--- src/rtl/log_offset_decoder.sv ---
// rtl/log_offset_decoder.sv - inverse shift_offset/log_offset LUT, sequential nearest-match scan
//
// Purpose:
//   Converts a captured 16-bit log-offset word back to the 4-bit shift_offset
//   that produced it. The 16-entry offset table is scanned one entry per
//   cycle. An exact match ends the scan early. Otherwise the entry with the
//   smallest Hamming distance wins, and the lowest index wins on a tie.
//
// Ports:
//   clk, rst_n               clock, asynchronous active-low reset
//   in_valid/in_ready        input handshake (ready only while idle)
//   log_word[15:0]           word to decode
//   out_valid/out_ready      result handshake (valid held until accepted)
//   shift_offset[3:0]        decoded shift code
//   distance[4:0]            Hamming distance to the chosen entry
//   exact                    distance == 0
//   hit                      distance <= MAX_DIST
module log_offset_decoder #(
  parameter logic [4:0] MAX_DIST = 5'd16
) (
  input  logic        clk,
  input  logic        rst_n,
  input  logic        in_valid,
  output logic        in_ready,
  input  logic [15:0] log_word,
  output logic        out_valid,
  input  logic        out_ready,
  output logic [3:0]  shift_offset,
  output logic [4:0]  distance,
  output logic        exact,
  output logic        hit
);

  typedef enum logic [1:0] {IDLE, SCAN, DONE} state_t;

  state_t      state_q, state_d;
  logic [15:0] word_q, word_d;
  logic [3:0]  idx_q, idx_d;
  logic [3:0]  best_idx_q, best_idx_d;
  logic [4:0]  best_dist_q, best_dist_d;
  logic [3:0]  shift_q, shift_d;
  logic [4:0]  dist_q, dist_d;
  logic        exact_q, exact_d;
  logic        hit_q, hit_d;

  logic [4:0]  cur_dist;
  logic        better;
  logic [3:0]  sel_idx;
  logic [4:0]  sel_dist;

  function automatic logic [15:0] table_entry(input logic [3:0] i);
    logic [15:0] e;
    case (i)
      4'd0:    e = 16'h0000;
      4'd1:    e = 16'h0000;
      4'd2:    e = 16'hA98A;
      4'd3:    e = 16'hF44F;
      4'd4:    e = 16'h9A29;
      4'd5:    e = 16'hCAA9;
      4'd6:    e = 16'hCAA9;
      4'd7:    e = 16'hCAA9;
      4'd8:    e = 16'h0160;
      4'd9:    e = 16'h03E0;
      4'd10:   e = 16'h0A20;
      4'd11:   e = 16'h1BA1;
      4'd12:   e = 16'h4B04;
      4'd13:   e = 16'hCBFC;
      4'd14:   e = 16'hFFFF;
      default: e = 16'hFFFF;
    endcase
    return e;
  endfunction

  function automatic logic [4:0] popcount16(input logic [15:0] v);
    logic [4:0] cnt;
    cnt = 5'd0;
    for (int i = 0; i < 16; i++) begin
      cnt = cnt + 5'(v[i]);
    end
    return cnt;
  endfunction

  assign cur_dist = popcount16(word_q ^ table_entry(idx_q));
  // Strict compare keeps the earlier (lower) index on a tie; an exact match
  // is always "better" since best_dist starts at 31.
  assign better   = (cur_dist < best_dist_q);
  assign sel_idx  = better ? idx_q : best_idx_q;
  assign sel_dist = better ? cur_dist : best_dist_q;

  always_comb begin
    state_d     = state_q;
    word_d      = word_q;
    idx_d       = idx_q;
    best_idx_d  = best_idx_q;
    best_dist_d = best_dist_q;
    shift_d     = shift_q;
    dist_d      = dist_q;
    exact_d     = exact_q;
    hit_d       = hit_q;

    case (state_q)
      IDLE: begin
        if (in_valid) begin
          word_d      = log_word;
          idx_d       = 4'd0;
          best_idx_d  = 4'd0;
          best_dist_d = 5'd31;
          state_d     = SCAN;
        end
      end
      SCAN: begin
        best_idx_d  = sel_idx;
        best_dist_d = sel_dist;
        // Entry 15 is folded into the final result in the same cycle.
        if (cur_dist == 5'd0 || idx_q == 4'd15) begin
          shift_d = sel_idx;
          dist_d  = sel_dist;
          exact_d = (sel_dist == 5'd0);
          hit_d   = (sel_dist <= MAX_DIST);
          state_d = DONE;
        end else begin
          idx_d = idx_q + 4'd1;
        end
      end
      DONE: begin
        if (out_ready) begin
          state_d = IDLE;
        end
      end
      default: state_d = IDLE;
    endcase
  end

  always_ff @(posedge clk or negedge rst_n) begin
    if (!rst_n) begin
      state_q     <= IDLE;
      word_q      <= 16'h0000;
      idx_q       <= 4'd0;
      best_idx_q  <= 4'd0;
      best_dist_q <= 5'd31;
      shift_q     <= 4'd0;
      dist_q      <= 5'd0;
      exact_q     <= 1'b0;
      hit_q       <= 1'b0;
    end else begin
      state_q     <= state_d;
      word_q      <= word_d;
      idx_q       <= idx_d;
      best_idx_q  <= best_idx_d;
      best_dist_q <= best_dist_d;
      shift_q     <= shift_d;
      dist_q      <= dist_d;
      exact_q     <= exact_d;
      hit_q       <= hit_d;
    end
  end

  assign in_ready     = (state_q == IDLE);
  assign out_valid    = (state_q == DONE);
  assign shift_offset = shift_q;
  assign distance     = dist_q;
  assign exact        = exact_q;
  assign hit          = hit_q;

endmodule
--- config.mk ---
export PLATFORM = asap7
export DESIGN_NAME = log_offset_decoder
export DESIGN_NICKNAME = d
export VERILOG_FILES = /design/src/rtl/log_offset_decoder.sv
export SDC_FILE = /design/constraint.sdc
export NUM_CORES = 1
export LEC_CHECK = 0
export ABC_AREA = 1
export ABC_CLOCK_PERIOD_IN_PS = 925
export BUFFER_PORTS_ARGS = -buffer_cell BUFx4_ASAP7_75t_R
export CORE_ASPECT_RATIO = 2
export CORE_MARGIN = 1
export CORE_UTILIZATION = 60
export CORNER = TC
export DETAILED_ROUTE_END_ITERATION = 6
export PLACE_DENSITY = 0.87
export SETUP_SLACK_MARGIN = 2.0
export SLEW_MARGIN = 20
export SYNTH_ARGS = -nofsm -noshare
export SYNTH_HDL_FRONTEND = slang
export SYNTH_SLANG_ARGS = --single-unit
--- constraint.sdc ---
# times in ps, capacitances in fF
create_clock -name clk -period 925 [get_ports clk]
set_clock_uncertainty 5 [all_clocks]
set_input_delay 46.25 -clock clk [delete_from_list [all_inputs] [get_ports clk]]
set_output_delay 46.25 -clock clk [all_outputs]
set_load 2 [all_outputs]
--- asap7_excerpts/config.mk ---
# From asap7/config.mk (excerpt)
# A value set with ?= is a default, which the design's own settings replace.
export DONT_USE_CELLS          = *x1p*_ASAP7* *xp*_ASAP7*
export DONT_USE_CELLS          += SDF* ICG*
export MIN_ROUTING_LAYER       ?= M2
export MIN_CLK_ROUTING_LAYER   ?= M4
export MAX_ROUTING_LAYER       ?= M7
--- asap7_excerpts/tech.lef ---
# From asap7/lef/asap7_tech_1x_201209.lef (excerpt)
LAYER M1
  TYPE ROUTING ;
  DIRECTION VERTICAL ;
  PITCH 0.036 ;
  WIDTH 0.018 ;
END M1
LAYER M2
  TYPE ROUTING ;
  DIRECTION HORIZONTAL ;
  WIDTH 0.018 ;
  PITCH 0.045 0.036 ;
END M2
LAYER M3
  TYPE ROUTING ;
  DIRECTION VERTICAL ;
  PITCH 0.036 ;
  WIDTH 0.018 ;
END M3
LAYER M4
  TYPE ROUTING ;
  DIRECTION HORIZONTAL ;
  PITCH 0.048 ;
  WIDTH 0.024 ;
END M4
LAYER M5
  TYPE ROUTING ;
  DIRECTION VERTICAL ;
  PITCH 0.048 ;
  WIDTH 0.024 ;
END M5
LAYER M6
  TYPE ROUTING ;
  DIRECTION HORIZONTAL ;
  PITCH 0.064 ;
  WIDTH 0.032 ;
END M6
LAYER M7
  TYPE ROUTING ;
  DIRECTION VERTICAL ;
  PITCH 0.064 ;
  WIDTH 0.032 ;
  TYPE ROUTING ;
  DIRECTION VERTICAL ;
END M7
# From asap7/lef/asap7sc7p5t_28_R_1x_220121a.lef (excerpt)
SITE asap7sc7p5t
  CLASS CORE ;
  SIZE 0.054 BY 0.270 ;
END asap7sc7p5t
--- asap7_excerpts/setRC.tcl ---
# From asap7/setRC.tcl (excerpt)
# kohm/um and fF/um, for estimates until the routed wires are extracted.
set_layer_rc -layer M2 -resistance 4.62311E-02 -capacitance 1.84542E-01
set_layer_rc -layer M3 -resistance 3.63251E-02 -capacitance 1.53955E-01
set_layer_rc -layer M4 -resistance 2.03083E-02 -capacitance 1.89434E-01
set_layer_rc -layer M5 -resistance 1.93005E-02 -capacitance 1.71593E-01
set_layer_rc -layer M6 -resistance 1.18619E-02 -capacitance 1.76146E-01
set_layer_rc -layer M7 -resistance 1.25311E-02 -capacitance 1.47030E-01
set_wire_rc -signal -resistance 3.23151E-02 -capacitance 1.73323E-01
set_wire_rc -clock -resistance 5.13971E-02 -capacitance 1.44549E-01
--- asap7_excerpts/cells.lib ---
/* Excerpt of the cell library that the flow read, with its values unchanged. It holds, for a
   selection of cell families, the type with the most total area after synthesis (run 1). Some cells
   of the worst setup path after synthesis (run 1) are included. Delay tables are given for some
   arcs of that path, cut to the rows and columns near its slews and loads. Of an arc's conditions,
   only those that set its delay on the path are kept. Further tables are examples, with their first
   few index points only. Units and nominal conditions, the same in each file, are given once. Other
   cells, attributes and tables are omitted. */
/* asap7/lib/NLDM/asap7sc7p5t_AO_RVT_TT_nldm_211120.lib.gz */
library (asap7sc7p5t_AO_RVT_TT_nldm_211120) {
  delay_model : table_lookup;
  capacitive_load_unit (1,ff);
  leakage_power_unit : "1pW";
  time_unit : "1ps";
  voltage_unit : "1V";
  nom_temperature : 25;
  nom_voltage : 0.7;
  operating_conditions (PVT_0P7V_25C) {
    process : 1;
    temperature : 25;
    voltage : 0.7;
  }
  lu_table_template (delay_template_7x7_x1) {
    variable_1 : input_net_transition;
    variable_2 : total_output_net_capacitance;
  }
  cell (AO21x1_ASAP7_75t_R) {
    area : 0.08748;
    leakage_power () {
      value : 121.333;
    }
    pin (Y) {
      direction : output;
      function : "(A1 * A2) + (B)";
      timing () {
        related_pin : "B";
        timing_sense : positive_unate;
        timing_type : combinational;
        when : "(!A1 * A2)";
        cell_fall (delay_template_7x7_x1) {
          index_1 ("10, 20");
          index_2 ("1.44, 2.88");
          values ( \
            "25.1099, 30.3734", \
            "27.6486, 32.9208" \
          );
        }
      }
    }
    pin (A1) {
      direction : input;
      capacitance : 0.556025;
      rise_capacitance : 0.556025;
      fall_capacitance : 0.547479;
    }
    pin (A2) {
      direction : input;
      capacitance : 0.57002;
      rise_capacitance : 0.57002;
      fall_capacitance : 0.56961;
    }
    pin (B) {
      direction : input;
      capacitance : 0.570737;
      rise_capacitance : 0.56451;
      fall_capacitance : 0.570737;
    }
  }
}
/* asap7/lib/NLDM/asap7sc7p5t_INVBUF_RVT_TT_nldm_220122.lib.gz */
library (asap7sc7p5t_INVBUF_RVT_TT_nldm_211120) {
  lu_table_template (delay_template_7x7_x1) {
    variable_1 : input_net_transition;
    variable_2 : total_output_net_capacitance;
  }
  cell (INVx1_ASAP7_75t_R) {
    area : 0.04374;
    pin (Y) {
      direction : output;
      function : "!A";
      timing () {
        related_pin : "A";
        timing_sense : negative_unate;
        timing_type : combinational;
        cell_fall (delay_template_7x7_x1) {
          index_1 ("10, 20, 40, 80, 160");
          index_2 ("0.72, 1.44, 2.88, 5.76");
          values ( \
            "7.71302, 10.1596, 14.8368, 24.1492", \
            "10.1061, 13.3743, 18.4017, 27.697", \
            "13.269, 17.8226, 24.5832, 35.049", \
            "17.3575, 23.7179, 33.1966, 47.1425", \
            "22.5185, 31.2389, 44.3655, 63.7283" \
          );
        }
      }
    }
    pin (A) {
      direction : input;
      capacitance : 0.619928;
      rise_capacitance : 0.619928;
      fall_capacitance : 0.619647;
    }
  }
}
/* asap7/lib/NLDM/asap7sc7p5t_OA_RVT_TT_nldm_211120.lib.gz */
library (asap7sc7p5t_OA_RVT_TT_nldm_211120) {
  lu_table_template (delay_template_7x7_x1) {
    variable_1 : input_net_transition;
    variable_2 : total_output_net_capacitance;
  }
  cell (OAI21x1_ASAP7_75t_R) {
    area : 0.11664;
    pin (Y) {
      direction : output;
      function : "(!A1 * !A2) + (!B)";
      timing () {
        related_pin : "A2";
        timing_sense : negative_unate;
        timing_type : combinational;
        cell_fall (delay_template_7x7_x1) {
          index_1 ("10, 20");
          index_2 ("0.72, 1.44, 2.88, 5.76, 11.52");
          values ( \
            "9.15038, 11.2579, 15.4091, 23.6117, 39.9646", \
            "11.1191, 13.4981, 17.8524, 26.0543, 42.4635" \
          );
        }
      }
    }
    pin (A1) {
      direction : input;
      capacitance : 1.1124;
      rise_capacitance : 1.1124;
      fall_capacitance : 1.09705;
    }
    pin (A2) {
      direction : input;
      capacitance : 0.952497;
      rise_capacitance : 0.952497;
      fall_capacitance : 0.952422;
    }
    pin (B) {
      direction : input;
      capacitance : 1.25069;
      rise_capacitance : 1.24855;
      fall_capacitance : 1.25069;
    }
  }
}
/* asap7/lib/NLDM/asap7sc7p5t_SEQ_RVT_TT_nldm_220123.lib */
library (asap7sc7p5t_SEQ_RVT_TT_nldm_220123) {
  power_lut_template (passive_power_template_7x1) {
    variable_1 : input_transition_time;
  }
  cell (DFFASRHQNx1_ASAP7_75t_R) {
    area : 0.37908;
    leakage_power () {
      value : 288.555;
    }
    pin (QN) {
      direction : output;
      function : "IQN";
    }
    pin (CLK) {
      direction : input;
      capacitance : 0.462899;
      rise_capacitance : 0.462899;
      fall_capacitance : 0.461096;
      internal_power () {
        when : "(!D * !RESETN * !SETN * !QN)";
        rise_power (passive_power_template_7x1) {
          index_1 ("5, 10, 20");
          values ( \
            "0.267014, 0.264108, 0.259228" \
          );
        }
      }
    }
    pin (D) {
      direction : input;
      capacitance : 0.561679;
      rise_capacitance : 0.561679;
      fall_capacitance : 0.558755;
    }
    pin (RESETN) {
      direction : input;
      capacitance : 0.73979;
      rise_capacitance : 0.73979;
      fall_capacitance : 0.737324;
    }
    pin (SETN) {
      direction : input;
      capacitance : 1.07945;
      rise_capacitance : 1.07724;
      fall_capacitance : 1.07945;
    }
    ff (IQN,IQNN) {
      clear : "!SETN";
      clocked_on : "CLK";
      next_state : "!D";
      preset : "!RESETN";
    }
  }
}
/* asap7/lib/NLDM/asap7sc7p5t_SIMPLE_RVT_TT_nldm_211120.lib.gz */
library (asap7sc7p5t_SIMPLE_RVT_TT_nldm_211120) {
  lu_table_template (delay_template_7x7_x1) {
    variable_1 : input_net_transition;
    variable_2 : total_output_net_capacitance;
  }
  cell (FAx1_ASAP7_75t_R) {
    area : 0.20412;
    leakage_power () {
      value : 212.189;
    }
    pin (CON) {
      direction : output;
      function : "(!A * !B) + (!A * !CI) + (!B * !CI)";
      timing () {
        related_pin : "B";
        timing_sense : negative_unate;
        timing_type : combinational;
        when : "(!A * CI)";
        cell_rise (delay_template_7x7_x1) {
          index_1 ("40, 80");
          index_2 ("1.44, 2.88");
          values ( \
            "37.3889, 48.8179", \
            "48.7859, 62.1696" \
          );
        }
      }
    }
    pin (SN) {
      direction : output;
      function : "(A * B * !CI) + (A * !B * CI) + (!A * B * CI) + (!A * !B * !CI)";
    }
    pin (A) {
      direction : input;
      capacitance : 1.82696;
      rise_capacitance : 1.82329;
      fall_capacitance : 1.82696;
    }
    pin (B) {
      direction : input;
      capacitance : 1.99671;
      rise_capacitance : 1.99586;
      fall_capacitance : 1.99671;
    }
    pin (CI) {
      direction : input;
      capacitance : 1.49446;
      rise_capacitance : 1.4923;
      fall_capacitance : 1.49446;
    }
  }
  cell (NOR2x1_ASAP7_75t_R) {
    area : 0.08748;
    leakage_power () {
      value : 82.0628;
    }
    pin (Y) {
      direction : output;
      function : "(!A * !B)";
    }
    pin (A) {
      direction : input;
      capacitance : 1.00136;
      rise_capacitance : 0.963743;
      fall_capacitance : 1.00136;
    }
    pin (B) {
      direction : input;
      capacitance : 1.01718;
      rise_capacitance : 1.01718;
      fall_capacitance : 1.01471;
    }
  }
}
* Yosys cells after proc, flatten, opt, wreduce, memory -nomap -nowiden *
Memories as Yosys holds them, arrays and structs flattened.
Index checks and enable logic that the tools add are counted.

word-level totals
  logic and storage cells = 58
  input port bits = 20
  register bits = 42
  memories = 1
  bits in read-only memories = 256
  output and inout port bits = 13

operators by class
  muxes and demuxes = 12
  eq/ne operators = 7
  reductions and logical operators = 10
  $add $sub $neg = 16
  magnitude comparators = 2
  bitwise operators = 1

memories
  name              depth  bits a word  read ports  clocked after memory_dff  write ports  line  RTL
  (name not given)  16     16           1           0                         0            53    case (i)

operators by type and width
  kind                   count
  $add A5 B1 Y5          11
  $pmux W4 S2            2
  $xor A16 B16 Y16       1
  $mux W4                3
  $logic_not A5 Y1       2
  $mux W5                2
  $pmux W5 S2            1
  $mux W2                3
  $ne A2 B2 Y1 const B   3
  $pmux W2 S3            1
  $reduce_and A2 Y1      3
  $reduce_and A3 Y1      2
  $add A4 B1 Y5          1
  $le A5 B5 Y1 const B   1
  $lt A5 B5 Y1           1
  $add A3 B1 Y4          1
  $add A4 B1 Y4 const B  1
  $eq A4 B4 Y1 const B   1
  $add A2 B1 Y3          1
  $add A1 B1 Y2          1
  $eq A2 B1 Y1 const B   1
  $eq A2 B2 Y1 const B   1
  $logic_not A2 Y1       1
  $ne A2 B1 Y1 const B   1
  2 further kinds        2

* Depth between registers and ports, before layout *
Gate-level depths: netlist (run 1).
An unclocked memory read counts as a cell.

  word-level depth = 21
  mapped depth = 25
  depth with buffers taken out = 24

* Worst setup path after synthesis (run 1) *
No wires, ideal clock.

  path kind = reg2reg
  from = register idx_q[3]
  to = register exact_q (netlist: exact)
  arrival = 848.9 ps
  data required time = 896.0 ps
  cell stages (with the launch flop) = 26
  library setup time = 24.0 ps
  buffers on the path = 2
  period minus slack after synthesis = 877.9 ps
  setup slack = 47.1 ps
  cell sequence = DFFASRHQNx1 BUFx6f NOR2x2 INVx2 NOR2x1 AO21x1 XOR2x2 FAx1 FAx1 INVx1 FAx1 FAx1 OAI21x1 FAx1 INVx1 FAx1 NAND2x1 OA21x2 INVx1 AOI21x1 OAI21x1 NAND2x2 BUFx6f AND2x2 OAI21x1 OAI21x1

on the way
  cells in the longest elaborated chain, start to end = 20
  elaborated cells on any way between the ends = 24
  classes of those cells = 15 x add/sub; 1 x order compare; 1 x eq/ne; 1 x mux; 1 x bitwise; 4 x reduce/logical; 1 x memory

ends and longest elaborated chain
  what                                                   line     RTL
  from (decl)                                            38       logic [3:0] idx_q, idx_d;
  from (signal assigned)                                 148      idx_q <= idx_d;
  $mem_v2 Z16 W16                                        -
  $xor A16 B16 Y16                                       83       assign cur_dist = popcount16(word_q ^ table_entry(idx_q));
  $add A1 B1 Y2                                          78       cnt = cnt + 5'(v[i]);
  $add A2 B1 Y3                                          78
  $add A3 B1 Y4                                          78
  $add A4 B1 Y5                                          78
  $add A5 B1 Y5 (11 in series)                           78
  $lt A5 B5 Y1 or $logic_not A5 Y1 (tied branches)       86, 115
  $mux W5 or $logic_or A1 B1 Y1 (tied branches)          88, 115
  $logic_not A5 Y1 or $reduce_and A2 Y1 (tied branches)  -
  to (signal assigned)                                   153      exact_q <= exact_d;
  to (decl)                                              43       logic exact_q, exact_d;

Parallel ways exist; a longest one is shown, timed or not.
A chain may end at the register's enable or synchronous reset.

* Worst setup path in the final report (run 1) *
  from = register idx_q[3]
  to = register best_idx_q[0]

on the way
  cells in the longest elaborated chain, start to end = 20

ends and longest elaborated chain
  what                          line  RTL
  $mem_v2 Z16 W16 (*)           -
  $xor A16 B16 Y16 (*)          83
  $add A1 B1 Y2                 78
  $add A2 B1 Y3                 78
  $add A3 B1 Y4                 78
  $add A4 B1 Y5                 78
  $add A5 B1 Y5 (10 in series)  78
  $add A5 B1 Y5 (*)             78
  $lt A5 B5 Y1 (*)              86    assign better = (cur_dist < best_dist_q);
  $mux W4 (*)                   87    assign sel_idx = better ? idx_q : best_idx_q;
  $pmux W4 S2 (*)               101   case (state_q)
  to (signal assigned)          149   best_idx_q <= best_idx_d;
  to (decl)                     39    logic [3:0] best_idx_q, best_idx_d;

Every way passes the cells marked *; elsewhere a longest branch is shown, timed or not.

* Cells and area after synthesis (run 1), for the excerpt's cell types *
cells by type
  library cell                   count  area of all instances (um2)
  DFFASRHQNx1                    42     15.921
  AO21x1                         36     3.149
  NOR2x1                         33     2.887
  FAx1                           11     2.245
  INVx1                          43     1.881
  OAI21x1                        16     1.866
  types not in the excerpt (24)  124    14.201
  total                          305    42.151

* Slew, load and delay along the worst setup path after synthesis (run 1) *
No wires, ideal clock.

start of the path
  path kind = reg2reg
  clock arrival at the launching flip-flop = 0.0 ps

arcs
  library cell      pins       edge in and out  input transition (ps)  load capacitance (fF)  arc delay (ps)
  DFFASRHQNx1       CLK -> QN  rise -> rise     0.0                    1.20                   53.0
  BUFx6f            A -> Y     rise -> rise     23.9                   8.20                   24.9
  NOR2x2            A -> Y     rise -> fall     16.6                   3.99                   17.1
  INVx2             A -> Y     fall -> rise     20.2                   2.82                   14.7
  NOR2x1            B -> Y     rise -> fall     17.0                   1.97                   15.7
  AO21x1            B -> Y     fall -> fall     19.7                   1.84                   29.0
  XOR2x2            A -> Y     fall -> rise     17.1                   1.49                   36.2
  FAx1              CI -> SN   rise -> fall     13.2                   2.00                   63.3
  FAx1              B -> CON   fall -> rise     47.7                   2.72                   50.1
  FAx1              CON -> SN  rise -> fall     70.2                   0.62                   21.6
  INVx1             A -> Y     fall -> rise     32.0                   2.00                   21.2
  FAx1              B -> SN    rise -> fall     25.4                   1.83                   64.0
  [... 3 more ...]  -          -                -                      -                      -
  INVx1             A -> Y     rise -> fall     49.0                   1.83                   21.1
  FAx1              A -> SN    fall -> fall     23.5                   2.56                   77.9
  NAND2x1           B -> Y     fall -> rise     61.5                   0.57                   20.0
  OA21x2            B -> Y     rise -> rise     21.5                   1.87                   26.6
  INVx1             A -> Y     rise -> fall     14.4                   1.13                   10.4
  AOI21x1           B -> Y     fall -> rise     11.3                   0.95                   13.1
  OAI21x1           A2 -> Y    rise -> fall     16.7                   5.92                   25.7
  NAND2x2           B -> Y     fall -> rise     41.8                   2.22                   20.8
  BUFx6f            A -> Y     rise -> rise     24.4                   7.39                   24.4
  AND2x2            B -> Y     rise -> rise     15.4                   0.95                   21.5
  OAI21x1           A2 -> Y    rise -> fall     10.2                   1.10                   10.3
  OAI21x1           A1 -> Y    fall -> rise     17.7                   0.56                   13.6

end of the path
  arrival = 848.9 ps
  data required time = 896.0 ps
  setup slack = 47.1 ps

==> run summary, run 1 <==
Worst-path cell with the longest stage delay: DFFASRHQNx1_ASAP7_75t_R. The total routed wirelength was 722 µm; the number of buffer and inverter stages on the critical path was 8. After clock tree synthesis, the clock-pin slew on the worst setup and hold paths is 24 ps.

Area share of the largest cell type after synthesis: 0.378. Synthesis produced a netlist whose cell count is 305. Compared with the post-synthesis result, the final layout area differs by 20.2%.

The largest fanout on the critical path came out at 9. The relative max-transition margin came out at 0.619. The required time of the critical path came out at 959 ps. The share of cells above drive strength 1 was 0.292. The tools report the fraction of the yosys area taken by sequential cells as 0.378.

The run gives 45 ps as the slack of the worst reg-to-reg path. For the count of pins over their slew limit, the log shows 0. TritonCTS built the clock tree. After the last flow step, the layout net total stands at 420. The cell sitting at the root of the clock tree is a BUFx4_ASAP7_75t_R. The run gives 5 as the number of buffers created by CTS. After global routing the overflow that remains totals 0. The total negative slack is 0 ps. Number of max-cap violations: 0. The iteration-0 DRC count of the detailed router came out at 55. Start-to-end type of the worst setup path: flip-flop to flip-flop. The number of distinct library cells after synthesis came out at 30.

Classification of the worst-slack hold path: input port to flip-flop. The clock latency at the later pin of the worst-skew pair came out at 58 ps. The iteration count of the initial detailed-routing pass was 3; the share of synthesized registers carrying an async set or reset was 1.00.

The maximum clock path buffer count was 2; the setup-violating endpoint count in the final report was 0. Leaving out fill and tap cells, the most frequent cells in the layout are 42 x INVx1_ASAP7_75t_R, 42 x DFFASRHQNx1_ASAP7_75t_R, 42 x TIEHIx1_ASAP7_75t_R. In this run the core area contains 43 standard-cell rows. Width of the chip: 7.93 µm. Number of warning messages in the yosys log: 1. After synthesis, the cell types taking the most area are DFFASRHQNx1_ASAP7_75t_R 38%, AO21x1_ASAP7_75t_R 7.5%, NOR2x1_ASAP7_75t_R 6.8%. For this run, the leading register cell type out of synthesis is DFFASRHQNx1_ASAP7_75t_R. The number of global-route vias before repair was 2683. Dividing the detail-routed via count by the number of cells gives 5.53. The starting density of the core came out at 0.617. At the pin with the least slew margin, the transition time is 122 ps.

The synthesized netlist occupies a cell area of 42.2 µm². The largest total area in the synthesized netlist belongs to DFFASRHQNx1_ASAP7_75t_R. Among the stages of the critical path, the cell type that occurs most often is FAx1_ASAP7_75t_R. The run gives 0 as the final count of hold timing violations. Setup repair after global routing left no endpoint under its margin. The floorplan step defined a die boundary enclosing 110 µm². The layout has 350 filler cells. The tools report the first-pass GRT wire length as 1190 µm. Derived from the worst setup path, the maximum achievable clock frequency is 1140 MHz. The count of nets left with antenna violations once routing finished came out at 0. The cell family contributing the most delay on the critical path is adder cells.

The run gives 0.0882 as the overall global routing resource usage. Global placement routability congestion: 0.544. The largest net degree at the start of global routing is 43, and the clock period minus final worst setup slack is 880 ps. The die height is 13.9 µm, and the biggest cell delay along the critical path is 84 ps. Each instance of the synthesized netlist takes up on average 0.138 µm². In this run, synthesis produced a sequential element count of 42. At the worst endpoint, the arrival time is 915 ps.

The DRC violation count after routing was 0; the final routed wire length divided by cell count was 1.52 µm. The count of port buffers added during placement is 32, and the number of antenna repair diodes is 0. The tools report the type of element capturing the critical path as a flip-flop. The worst setup path is launched from a flip-flop. Counting every sink on the clock net gives 42. The boundary pin count came out at 33. Summed over all nets, the half-perimeter wirelength after detailed placement is 599 µm.

The clock tree synthesis step divided the H-tree into 2 levels. The detailed router placed 2630 vias in this run. Floorplan core area: 68.3 µm².

The flow ran to the end, and the final reports show no timing, DRC or antenna violations. The final cycle utilization of the critical path is 0.952.
## layer usage
layer	GRT usage	wire, µm	up-vias
M7	0	0	-
M6	0	0	0
M5	0.0306	24	0
M4	0.0236	43	21
M3	0.221	453	98
M2	0.143	199	1448
M1	-	-	1063
## layout make-up
type,instances,area (µm²),area share
multi-input combinational,201,22.6,0.445
sequential,42,15.9,0.314
timing repair buffer,48,4.77,0.0941
inverter,49,2.26,0.0446
tap,86,2.51,0.0495
clock inverter,2,0.146,0.00288
clock buffer,6,0.685,0.0135
tie,42,1.84,0.0362
## sequential cells by signal, indices dropped and copies added, names as in the netlist
| name | flops |
|---|---|
| state_q | 2 |
| shift_offset | 4 |
| best_dist_q | 5 |
| idx_q | 4 |
| best_idx_q | 4 |
| distance | 5 |
| exact | 1 |
| hit | 1 |
| word_q | 16 |
## cell families (layout without fill, tap and decap cells)
logic type	Yosys count	count (layout)	share of synthesized area
and+or+nand+nor	89	89	0.205
other	1	42	0.00104
AOI/OAI and AO/OA	81	81	0.201
adders and majority gates	12	12	0.0564
buffers and inverters	61	105	0.0861
xor gates and xnor gates	19	19	0.0723
DFF	42	42	0.378
## timing repair
item	in CTS	in global routing
resized for setup	0	1
hold buffers	1	0
hold endpoints to repair	6	0
setup endpoints to repair	0	22
setup buffers	0	7
## Yosys cell counts (5+ instances only)
cell,count
DFFASRHQNx1_ASAP7_75t_R,42
OAI21x1_ASAP7_75t_R,16
FAx1_ASAP7_75t_R,11
OA21x2_ASAP7_75t_R,7
AOI21x1_ASAP7_75t_R,15
NAND3x1_ASAP7_75t_R,5
XOR2x2_ASAP7_75t_R,9
NAND2x1_ASAP7_75t_R,19
INVx2_ASAP7_75t_R,5
INVx1_ASAP7_75t_R,43
BUFx2_ASAP7_75t_R,5
AO21x1_ASAP7_75t_R,36
BUFx6f_ASAP7_75t_R,7
NOR2x1_ASAP7_75t_R,33
AND2x2_ASAP7_75t_R,15
XNOR2x2_ASAP7_75t_R,10
AND3x1_ASAP7_75t_R,5
## metrics by stage
step / instance area (µm²) / hold slack, ps / cells / setup slack [ps] / util
5_1_grt: 50.7 / 5.71 / 476 / 9.69 / 0.742
3_5_place_dp: 49.0 / 51.5 / 460 / 0.902 / 0.718
4_1_cts: 49.9 / 8.04 / 469 / 2.50 / 0.731
2_1_floorplan: 43.9 / 14.6 / 346 / 47.1 / -
3_3_place_gp: 49.0 / 50.8 / 460 / 28.4 / 0.718
6_report: 50.7 / 9.07 / 476 / 44.7 / 0.742
## worst reg2reg max path, stage delays in order, from the launching register on
cell	delay (ps)
DFFASRHQNx1_ASAP7_75t_R	84
BUFx3_ASAP7_75t_R	32
INVx2_ASAP7_75t_R	15
AO21x1_ASAP7_75t_R	21
AO21x1_ASAP7_75t_R	23
XNOR2x2_ASAP7_75t_R	40
FAx1_ASAP7_75t_R	65
FAx1_ASAP7_75t_R	83
INVx1_ASAP7_75t_R	22
FAx1_ASAP7_75t_R	66
FAx1_ASAP7_75t_R	46
BUFx3_ASAP7_75t_R	29
OAI21x1_ASAP7_75t_R	18
FAx1_ASAP7_75t_R	30
INVx1_ASAP7_75t_R	21
FAx1_ASAP7_75t_R	47
BUFx3_ASAP7_75t_R	27
NAND2x1_ASAP7_75t_R	11
OA21x2_ASAP7_75t_R	28
INVx1_ASAP7_75t_R	11
AOI21x1_ASAP7_75t_R	14
OAI21x1_ASAP7_75t_R	27
NAND2x2_ASAP7_75t_R	28
BUFx6f_ASAP7_75t_R	25
NAND2x1_ASAP7_75t_R	11
OA21x2_ASAP7_75t_R	21
OAI22x1_ASAP7_75t_R	13
## worst paths after layout
kind	from	endpoint	depth (start not counted)
min in group asynchronous	rst_n	word_q[0]$_DFFE_PN0P_	2
hold / removal	log_word[14]	word_q[14]$_DFFE_PN0P_	2
setup reg to reg	idx_q[3]$_DFFE_PN0P_	best_idx_q[0]$_DFFE_PN0P_	26
max in group asynchronous	rst_n	best_dist_q[0]$_DFFE_PN1P_	2
setup / recovery	idx_q[3]$_DFFE_PN0P_	best_idx_q[0]$_DFFE_PN0P_	26
hold reg to reg	hit$_DFFE_PN0P_	hit$_DFFE_PN0P_	1
Power of run 1 is not shown: default switching activity piles up to over one toggle a cycle in this logic, so the estimate is an artifact.
==> run 2: changes to the inputs <==
Settings changed: ABC_AREA 1 to unset, ABC_CLOCK_PERIOD_IN_PS 925 to 760, CORE_UTILIZATION 60 to 54, PLACE_DENSITY 0.87 to 0.84.
Clock period 925 ps to 760 ps, I/O delays scaled along.
==> run 2 against run 1 <==
Effect of this change:
- the flow now finishes with violations (negative setup slack)
- cell area up 12%
- clock-buffer cell count unchanged
- maximum frequency up 3.2%
- synthesized cell count down 4.9%
- final cell count up 11%
- worst hold slack worse by 4.0 ps
- routed wire length up 20%
- non-clock buffer count up 64
- register-to-register slack worse by 140 ps
==> run summary, run 2 <==
The count of pins over their slew limit came out at 0 (unchanged). Count of mapped cells out of synthesis: 290 (was 305). The synthesis-to-layout area growth came out at 37.2% (was 20.2%). The data arrival time of the critical path is 889 ps (was 915 ps). Die height: 14.4 µm (was 13.9 µm). The post-route antenna net violation count was 0 (unchanged). Minimum setup slack in the final design: -93.2 ps (was 44.7 ps). Most frequent standard cell in the layout excluding fill and tap cells: BUFx3_ASAP7_75t_R. Origin of the critical flop-to-flop path: idx_q[3]$_DFFE_PN0P_ (unchanged).

The start-to-end type of the worst setup path is flip-flop to flip-flop (unchanged). The register name with the most flops is word_q (unchanged). Total congestion overflow after global routing: 0 (unchanged).

The endpoint of the most critical register-to-register path is exact$_DFFE_PN0P_ (was best_idx_q[0]$_DFFE_PN0P_). The logs give 1170 MHz (was 1140 MHz) for the maximum clock frequency and 0.523 (was 0.544) for the global placement routability congestion. The final routed wire length divided by cell count is 1.64 µm (was 1.52 µm). Launch instance of the worst min-delay path: out_ready (was log_word[14]). Flip-flop count of the largest register, all copies and words added: 16 (unchanged). Main area contributors after synthesis: DFFASRHQNx1_ASAP7_75t_R 38%, AO21x1_ASAP7_75t_R 8.0%, XNOR2x2_ASAP7_75t_R 6.6% (was DFFASRHQNx1_ASAP7_75t_R 38%, AO21x1_ASAP7_75t_R 7.5%, NOR2x1_ASAP7_75t_R 6.8%). The logs give 680 µm (was 599 µm) for the placed wire-length estimate after detailed placement and 74.8 µm² (was 68.3 µm²) for the floorplan core area. The number of clock sinks is 42 (unchanged), and the number of max-cap violations is 0 (unchanged).

The iteration count of the initial detailed-routing pass is 3 (unchanged). Classification of the worst-slack hold path: input port to flip-flop (unchanged). The tools report the number of warning messages in the yosys log as 1 (unchanged). The number of placement rows came out at 45 (was 43). The tools report the number of global-route vias before repair as 3049 (was 2683). Prevailing post-synth register cell: DFFASRHQNx1_ASAP7_75t_R (unchanged).

The number of filler cells placed in the layout was 317 (was 350). The overall global routing resource usage is 0.0942 (was 0.0882), and the largest net degree at the start of global routing is 43 (unchanged). The tools report the setup slack at placement as -118 ps (was 0.902 ps). The width of the chip is 8.19 µm (was 7.93 µm), and the worst hold path cell count is 3 (was 2).

The largest fanout on the critical path is 5 (was 9). The number of synthesized register bits was 42 (unchanged); the storage element area was 15.9 µm² (unchanged). The tools report the number of distinct library cells after synthesis as 38 (was 30). The clock latency at the later pin of the worst-skew pair came out at 57 ps (was 58 ps).

The DRC violation count after routing was 0 (unchanged). The flow ran to the end, but the final reports show violations. Registers with the most flip-flops: word_q (16), best_dist_q (5), distance (5) (unchanged). The type of element capturing the critical path is a flip-flop (unchanged). The placed instance area came out at 52.5 µm² (was 49.0 µm²). TritonCTS built the clock tree. The clock period minus final worst setup slack is 853 ps (was 880 ps).

For the area of the mapped netlist, the log shows 41.4 µm² (was 42.2 µm²). The maximum clock path buffer count came out at 2 (unchanged). The run gives 863 µm (was 722 µm) as the total routed wirelength. The number of antenna repair diodes is 0 (unchanged), and the fraction of the yosys area taken by sequential cells is 0.384 (was 0.378). The tools report the critical path startpoint category as a flip-flop (unchanged). The share of synthesized registers carrying an async set or reset was 1.00 (unchanged). The iteration-0 DRC count of the detailed router was 59 (was 55).

Most frequent cells in the layout: 53 x BUFx3_ASAP7_75t_R, 42 x DFFASRHQNx1_ASAP7_75t_R, 42 x TIEHIx1_ASAP7_75t_R (was 42 x INVx1_ASAP7_75t_R, 42 x DFFASRHQNx1_ASAP7_75t_R, 42 x TIEHIx1_ASAP7_75t_R). The run gives 0.645 (was 0.619) as the relative max-transition margin. The synthesized area divided by synthesized cell count is 0.143 µm² (was 0.138 µm²). First-pass GRT wire length: 1400 µm (was 1190 µm).

The final cycle utilization of the critical path was 1.12 (was 0.952). The clock tree root buffer cell was BUFx4_ASAP7_75t_R (unchanged). The number of nets in the layout is 467 (was 420), and the slew at the pin with the worst max-slew slack is 114 ps (was 122 ps). Worst hold path endpoint: state_q[1]$_DFFE_PN0P_ (was word_q[14]$_DFFE_PN0P_).

The area share of the largest cell type after synthesis was 0.384 (was 0.378). The depth of the worst register-to-register path was 23 (was 26); the setup-violating endpoint count in the final report was 25 (was 0). The detailed-route vias per instance works out to 5.83 (was 5.53). Count of vias placed by the detailed router: 3070 (was 2630). For the total non-filler cell area in the finished layout, the log shows 56.8 µm² (was 50.7 µm²).

Number of H-tree levels: 2 (unchanged). The run gives 5 (unchanged) as the number of buffers created by CTS. The final reports fail on negative setup slack. The required time of the critical path is 796 ps (was 959 ps), and the count of port buffers added during placement is 32 (unchanged).

The post-CTS clock slew at the launch and capture registers of the worst setup and hold paths is 26 ps (was 24 ps). The total die area is 118 µm² (was 110 µm²). For the final count of hold timing violations, the log shows 0 (unchanged).

Cell types with the highest counts after synthesis: 42 x DFFASRHQNx1_ASAP7_75t_R, 38 x AO21x1_ASAP7_75t_R, 37 x INVx1_ASAP7_75t_R (was 43 x INVx1_ASAP7_75t_R, 42 x DFFASRHQNx1_ASAP7_75t_R, 36 x AO21x1_ASAP7_75t_R). Setup repair after global routing could not meet its margin everywhere. The starting density of the core is 0.554 (was 0.617), and the share of cells above drive strength 1 is 0.469 (was 0.292). The multi-input gate area in the final layout was 23.1 µm² (was 22.6 µm²); the slack of the worst reg-to-reg path was -93 ps (was 45 ps).

The run gives 33 (unchanged) as the boundary pin count. The most common cell in the netlist was DFFASRHQNx1_ASAP7_75t_R (was INVx1_ASAP7_75t_R). The most area-hungry cell type in the Yosys netlist is DFFASRHQNx1_ASAP7_75t_R (unchanged).
==> run 2: stage by stage <==
step | hold slack [ps] | TNS (ps) | utilization | instances
6_report | 5.11 | -1957 | 0.760 | 527
5_1_grt | 1.55 | -2650 | 0.760 | 527
3_3_place_gp | 51.1 | -2099 | 0.702 | 488
2_1_floorplan | 6.33 | -2101 | - | 331
4_1_cts | 0.0434 | -2007 | 0.735 | 508
3_5_place_dp | 51.0 | -2614 | 0.702 | 488
==> run 2: final cells by class <==
cell class / instances / area share
Timing Repair Buffer: 112 / 0.191
Sequential cell: 42 / 0.280
Clock buffer: 6 / 0.0121
Tie cell: 42 / 0.0323
Tap cell: 90 / 0.0462
Multi-Input combinational cell: 196 / 0.407
Inverter: 37 / 0.0292
Clock inverter: 2 / 0.00256
==> run 2: timing repair <==
| action | CTS | global route |
|---|---|---|
| endpoints found under the setup margin | 25 | 25 |
| hold buffers | 2 | 15 |
| setup buffers | 10 | 5 |
| gates resized for setup | 12 | 6 |
| endpoints found under the hold margin | 38 | 15 |
| pin swaps | 11 | 10 |
==> run 2: logic make-up after synthesis <==
logic type,count (synthesis),synth area share
fa+ha+maj,11,0.0542
xor+xnor,22,0.0855
flops,42,0.384
compound gates,93,0.249
buf+inv,51,0.0693
simple gates,70,0.157
other cells,1,0.00106
==> run 2: worst max path at each step <==
stage,from,endpoint,slack [ps],cells after the start
2_1_floorplan,idx_q[0]$_DFFE_PN0P_,best_idx_q[3]$_DFFE_PN0P_,-110,20
3_3_place_gp,idx_q[3]$_DFFE_PN0P_,best_dist_q[1]$_DFFE_PN1P_,-97,22
3_5_place_dp,idx_q[3]$_DFFE_PN0P_,shift_offset[1]$_DFFE_PN0P_,-118,22
4_1_cts,idx_q[3]$_DFFE_PN0P_,exact$_DFFE_PN0P_,-96,23
5_1_grt,idx_q[3]$_DFFE_PN0P_,exact$_DFFE_PN0P_,-122,23
6_report,idx_q[3]$_DFFE_PN0P_,exact$_DFFE_PN0P_,-93,23
==> run 2: per-layer routing <==
layer  vias up  routed length, µm  global-route usage
M2        1723                236               0.153
M5           0                 22              0.0305
M4          19                 48              0.0239
M6           0                  0                   0
M1        1196                  -                   -
M7           -                  0                   0
M3         132                554               0.241
==> run 2: worst max-delay path: stages, from the launching register on <==
cell and delay (ps):
DFFASRHQNx1_ASAP7_75t_R 79, BUFx6f_ASAP7_75t_R 31, AND2x4_ASAP7_75t_R 22, AO21x1_ASAP7_75t_R 24, XNOR2x2_ASAP7_75t_R 29, FAx1_ASAP7_75t_R 62, BUFx3_ASAP7_75t_R 30, FAx1_ASAP7_75t_R 56
INVx1_ASAP7_75t_R 23, FAx1_ASAP7_75t_R 45, BUFx3_ASAP7_75t_R 27, FAx1_ASAP7_75t_R 42, BUFx3_ASAP7_75t_R 27, NAND2x2_ASAP7_75t_R 11, FAx1_ASAP7_75t_R 21, INVx1_ASAP7_75t_R 25
FAx1_ASAP7_75t_R 64, OR2x2_ASAP7_75t_R 33, OA31x2_ASAP7_75t_R 30, OA211x2_ASAP7_75t_R 45, BUFx6f_ASAP7_75t_R 23, OA21x2_ASAP7_75t_R 26, AOI211x1_ASAP7_75t_R 22, AO32x1_ASAP7_75t_R 29
Power of run 2 is left out for the same reason.
==> run 3: changes to the inputs <==
Settings changed: ABC_AREA set to 1, BUFFER_PORTS_ARGS -buffer_cell BUFx4_ASAP7_75t_R to -buffer_cell BUFx2_ASAP7_75t_R.
==> run 3 against run 2 <==
Effect of this change:
- the flow still finishes with violations (negative setup slack)
- routed wire length shrank 1.7%
- cell area shrank 1.8%
- die area grew 1.4%
- critical path type unchanged
==> run summary, run 3 (same netlist as run 1, synthesis figures left out) <==
The tools report the overall global routing resource usage as 0.0930 (was 0.0942). The most repeated library cell on the critical path is FAx1_ASAP7_75t_R (unchanged). The slack of the worst reg-to-reg path is -70 ps (was -93 ps), and the width of the chip is 8.25 µm (was 8.19 µm).

The run gives 2 (unchanged) as the number of H-tree levels. For the number of max-cap violations, the log shows 0 (unchanged). The worst-path cell with the longest stage delay is FAx1_ASAP7_75t_R (was DFFASRHQNx1_ASAP7_75t_R). For the number of nets in the layout, the log shows 486 (was 467).

The synthesis-to-layout area growth came out at 32.4% (was 37.2%). Failing checks: negative setup slack (unchanged). The post-layout utilization of the core is 0.740 (was 0.760).

The critical path startpoint category is a flip-flop (unchanged). The post-CTS clock slew at the launch and capture registers of the worst setup and hold paths is 27 ps (was 26 ps), and the setup-violating endpoint count in the final report is 25 (unchanged). The starting density of the core was 0.559 (was 0.554).

TritonCTS built the clock tree. The number of standard cells in the final layout excluding fillers came out at 546 (was 527). The clock period minus final worst setup slack was 830 ps (was 853 ps). The run gives 75.5 µm² (was 74.8 µm²) as the floorplan core area. The logs give 42 (unchanged) for the number of clock sinks and 3039 (was 3070) for the count of vias placed by the detailed router. The start-to-end type of the worst setup path is flip-flop to flip-flop (unchanged). The most frequent standard cell in the layout excluding fill and tap cells is BUFx3_ASAP7_75t_R (unchanged). The final cycle utilization of the critical path was 1.09 (was 1.12); the multi-input gate area in the final layout was 22.9 µm² (was 23.1 µm²). The biggest cell delay along the critical path works out to 65 ps (was 79 ps). The clock tree root buffer cell was BUFx4_ASAP7_75t_R (unchanged).

The register name with the most flops is word_q (unchanged). The storage element area was 15.9 µm² (unchanged); the number of global-route vias before repair was 3158 (was 3049). Total die area: 120 µm² (was 118 µm²). The count of port buffers added during placement was 32 (unchanged); the total congestion overflow after global routing was 0 (unchanged). The run finished, with violations left. The final routed wire length divided by cell count came out at 1.55 µm (was 1.64 µm).

The largest fanout on the critical path is 8 (was 5). Registers with the most flip-flops: word_q (16), best_dist_q (5), distance (5) (unchanged). The iteration-0 DRC count of the detailed router was 37 (was 59); the largest net degree at the start of global routing was 43 (unchanged). The run gives -1447 ps (was -1957 ps) as the total negative slack. The run gives 0 (unchanged) as the DRC violation count after routing.

The type of element capturing the critical path is a flip-flop (unchanged). Setup repair after global routing could not meet its margin everywhere. The minimum setup slack in the final design was -69.5 ps (was -93.2 ps); the flip-flop count of the largest register, all copies and words added was 16 (unchanged).

The die height was 14.5 µm (was 14.4 µm). The detailed-route vias per instance is 5.57 (was 5.83), and the relative max-transition margin is 0.413 (was 0.645). The run gives 0 (unchanged) as the count of pins over their slew limit. The tools report the post-route antenna net violation count as 0 (unchanged). The gate family responsible for the most delay along the worst path is adder cells (unchanged).

The required time of the critical path was 794 ps (was 796 ps); the number of antenna repair diodes was 0 (unchanged). The number of buffer and inverter stages on the critical path is 10 (was 7), and the number of filler cells placed in the layout is 350 (was 317). The iteration count of the initial detailed-routing pass came out at 2 (was 3).

Classification of the worst-slack hold path: input port to async pin (was input port to flip-flop). For the cell count after placement, the log shows 499 (was 488). The run gives 33 (unchanged) as the boundary pin count. The run gives 58 ps (was 57 ps) as the clock latency at the later pin of the worst-skew pair.

The slew at the pin with the worst max-slew slack was 188 ps (was 114 ps); the maximum clock path buffer count was 2 (unchanged). The tools report the data arrival time of the critical path as 864 ps (was 889 ps). Number of placement rows: 45 (unchanged). Most frequent cells in the layout: 58 x BUFx3_ASAP7_75t_R, 50 x BUFx2_ASAP7_75t_R, 42 x DFFASRHQNx1_ASAP7_75t_R, 42 x TIEHIx1_ASAP7_75t_R, 39 x INVx1_ASAP7_75t_R (was 53 x BUFx3_ASAP7_75t_R, 42 x DFFASRHQNx1_ASAP7_75t_R, 42 x TIEHIx1_ASAP7_75t_R).

The run gives 0.531 (was 0.523) as the global placement routability congestion. The number of buffers created by CTS came out at 5 (unchanged). The placed wire-length estimate after detailed placement came out at 654 µm (was 680 µm). The share of cells above drive strength 1 is 0.408 (was 0.469), and the first-pass GRT wire length is 1380 µm (was 1400 µm). The maximum clock frequency was 1210 MHz (was 1170 MHz); the final count of hold timing violations was 0 (unchanged).

The run gives 848 µm (was 863 µm) as the total routed wirelength.
run 3: cell type report:
class | instances | area share
Clock buffer | 5 | 0.00914
Clock inverter | 3 | 0.00444
Inverter | 49 | 0.0413
Multi-Input combinational cell | 202 | 0.411
Sequential cell | 42 | 0.285
Tap cell | 90 | 0.0470
Tie cell | 42 | 0.0329
Timing Repair Buffer | 113 | 0.169
run 3: path summary, 6_finish.rpt:
| path | startpoint | end | cells past startpoint |
|---|---|---|---|
| max | idx_q[2]$_DFFE_PN0P_ | best_idx_q[1]$_DFFE_PN0P_ | 29 |
| min | rst_n | idx_q[1]$_DFFE_PN0P_ | 1 |
| max reg2reg | idx_q[2]$_DFFE_PN0P_ | best_idx_q[1]$_DFFE_PN0P_ | 29 |
| min reg2reg | hit$_DFFE_PN0P_ | hit$_DFFE_PN0P_ | 1 |
| max in group asynchronous | rst_n | best_dist_q[3]$_DFFE_PN1P_ | 1 |
| min in group clk | log_word[7] | word_q[7]$_DFFE_PN0P_ | 3 |
run 3: what timing repair did:
action,4_1_cts,5_1_grt
endpoints found under the hold margin,17,0
setup buffers,10,10
hold buffers,17,0
endpoints found under the setup margin,25,25
cloned,2,0
resized for setup,8,1
pin swaps,22,22
run 3: routing by layer:
metal / global-route usage / wire length (µm) / share of wire
M2: 0.133 / 223 / 0.26
M7: 0 / 0 / 0
M3: 0.245 / 536 / 0.63
M5: 0.0389 / 38 / 0.045
M6: 0 / 0 / 0
M4: 0.0224 / 50 / 0.059
run 3: per-stage QoR:
stage | hold WS, ps | instance area [µm²] | worst slack [ps]
3_5_place_dp | 51.6 | 51.5 | -84.6
2_1_floorplan | 6.33 | 44.0 | -105
6_report | 5.37 | 55.8 | -69.5
4_1_cts | 7.52 | 54.8 | -85.1
5_1_grt | 6.66 | 55.8 | -99.4
3_3_place_gp | 50.7 | 51.5 | -58.0
Power of run 3 is left out for the same reason.
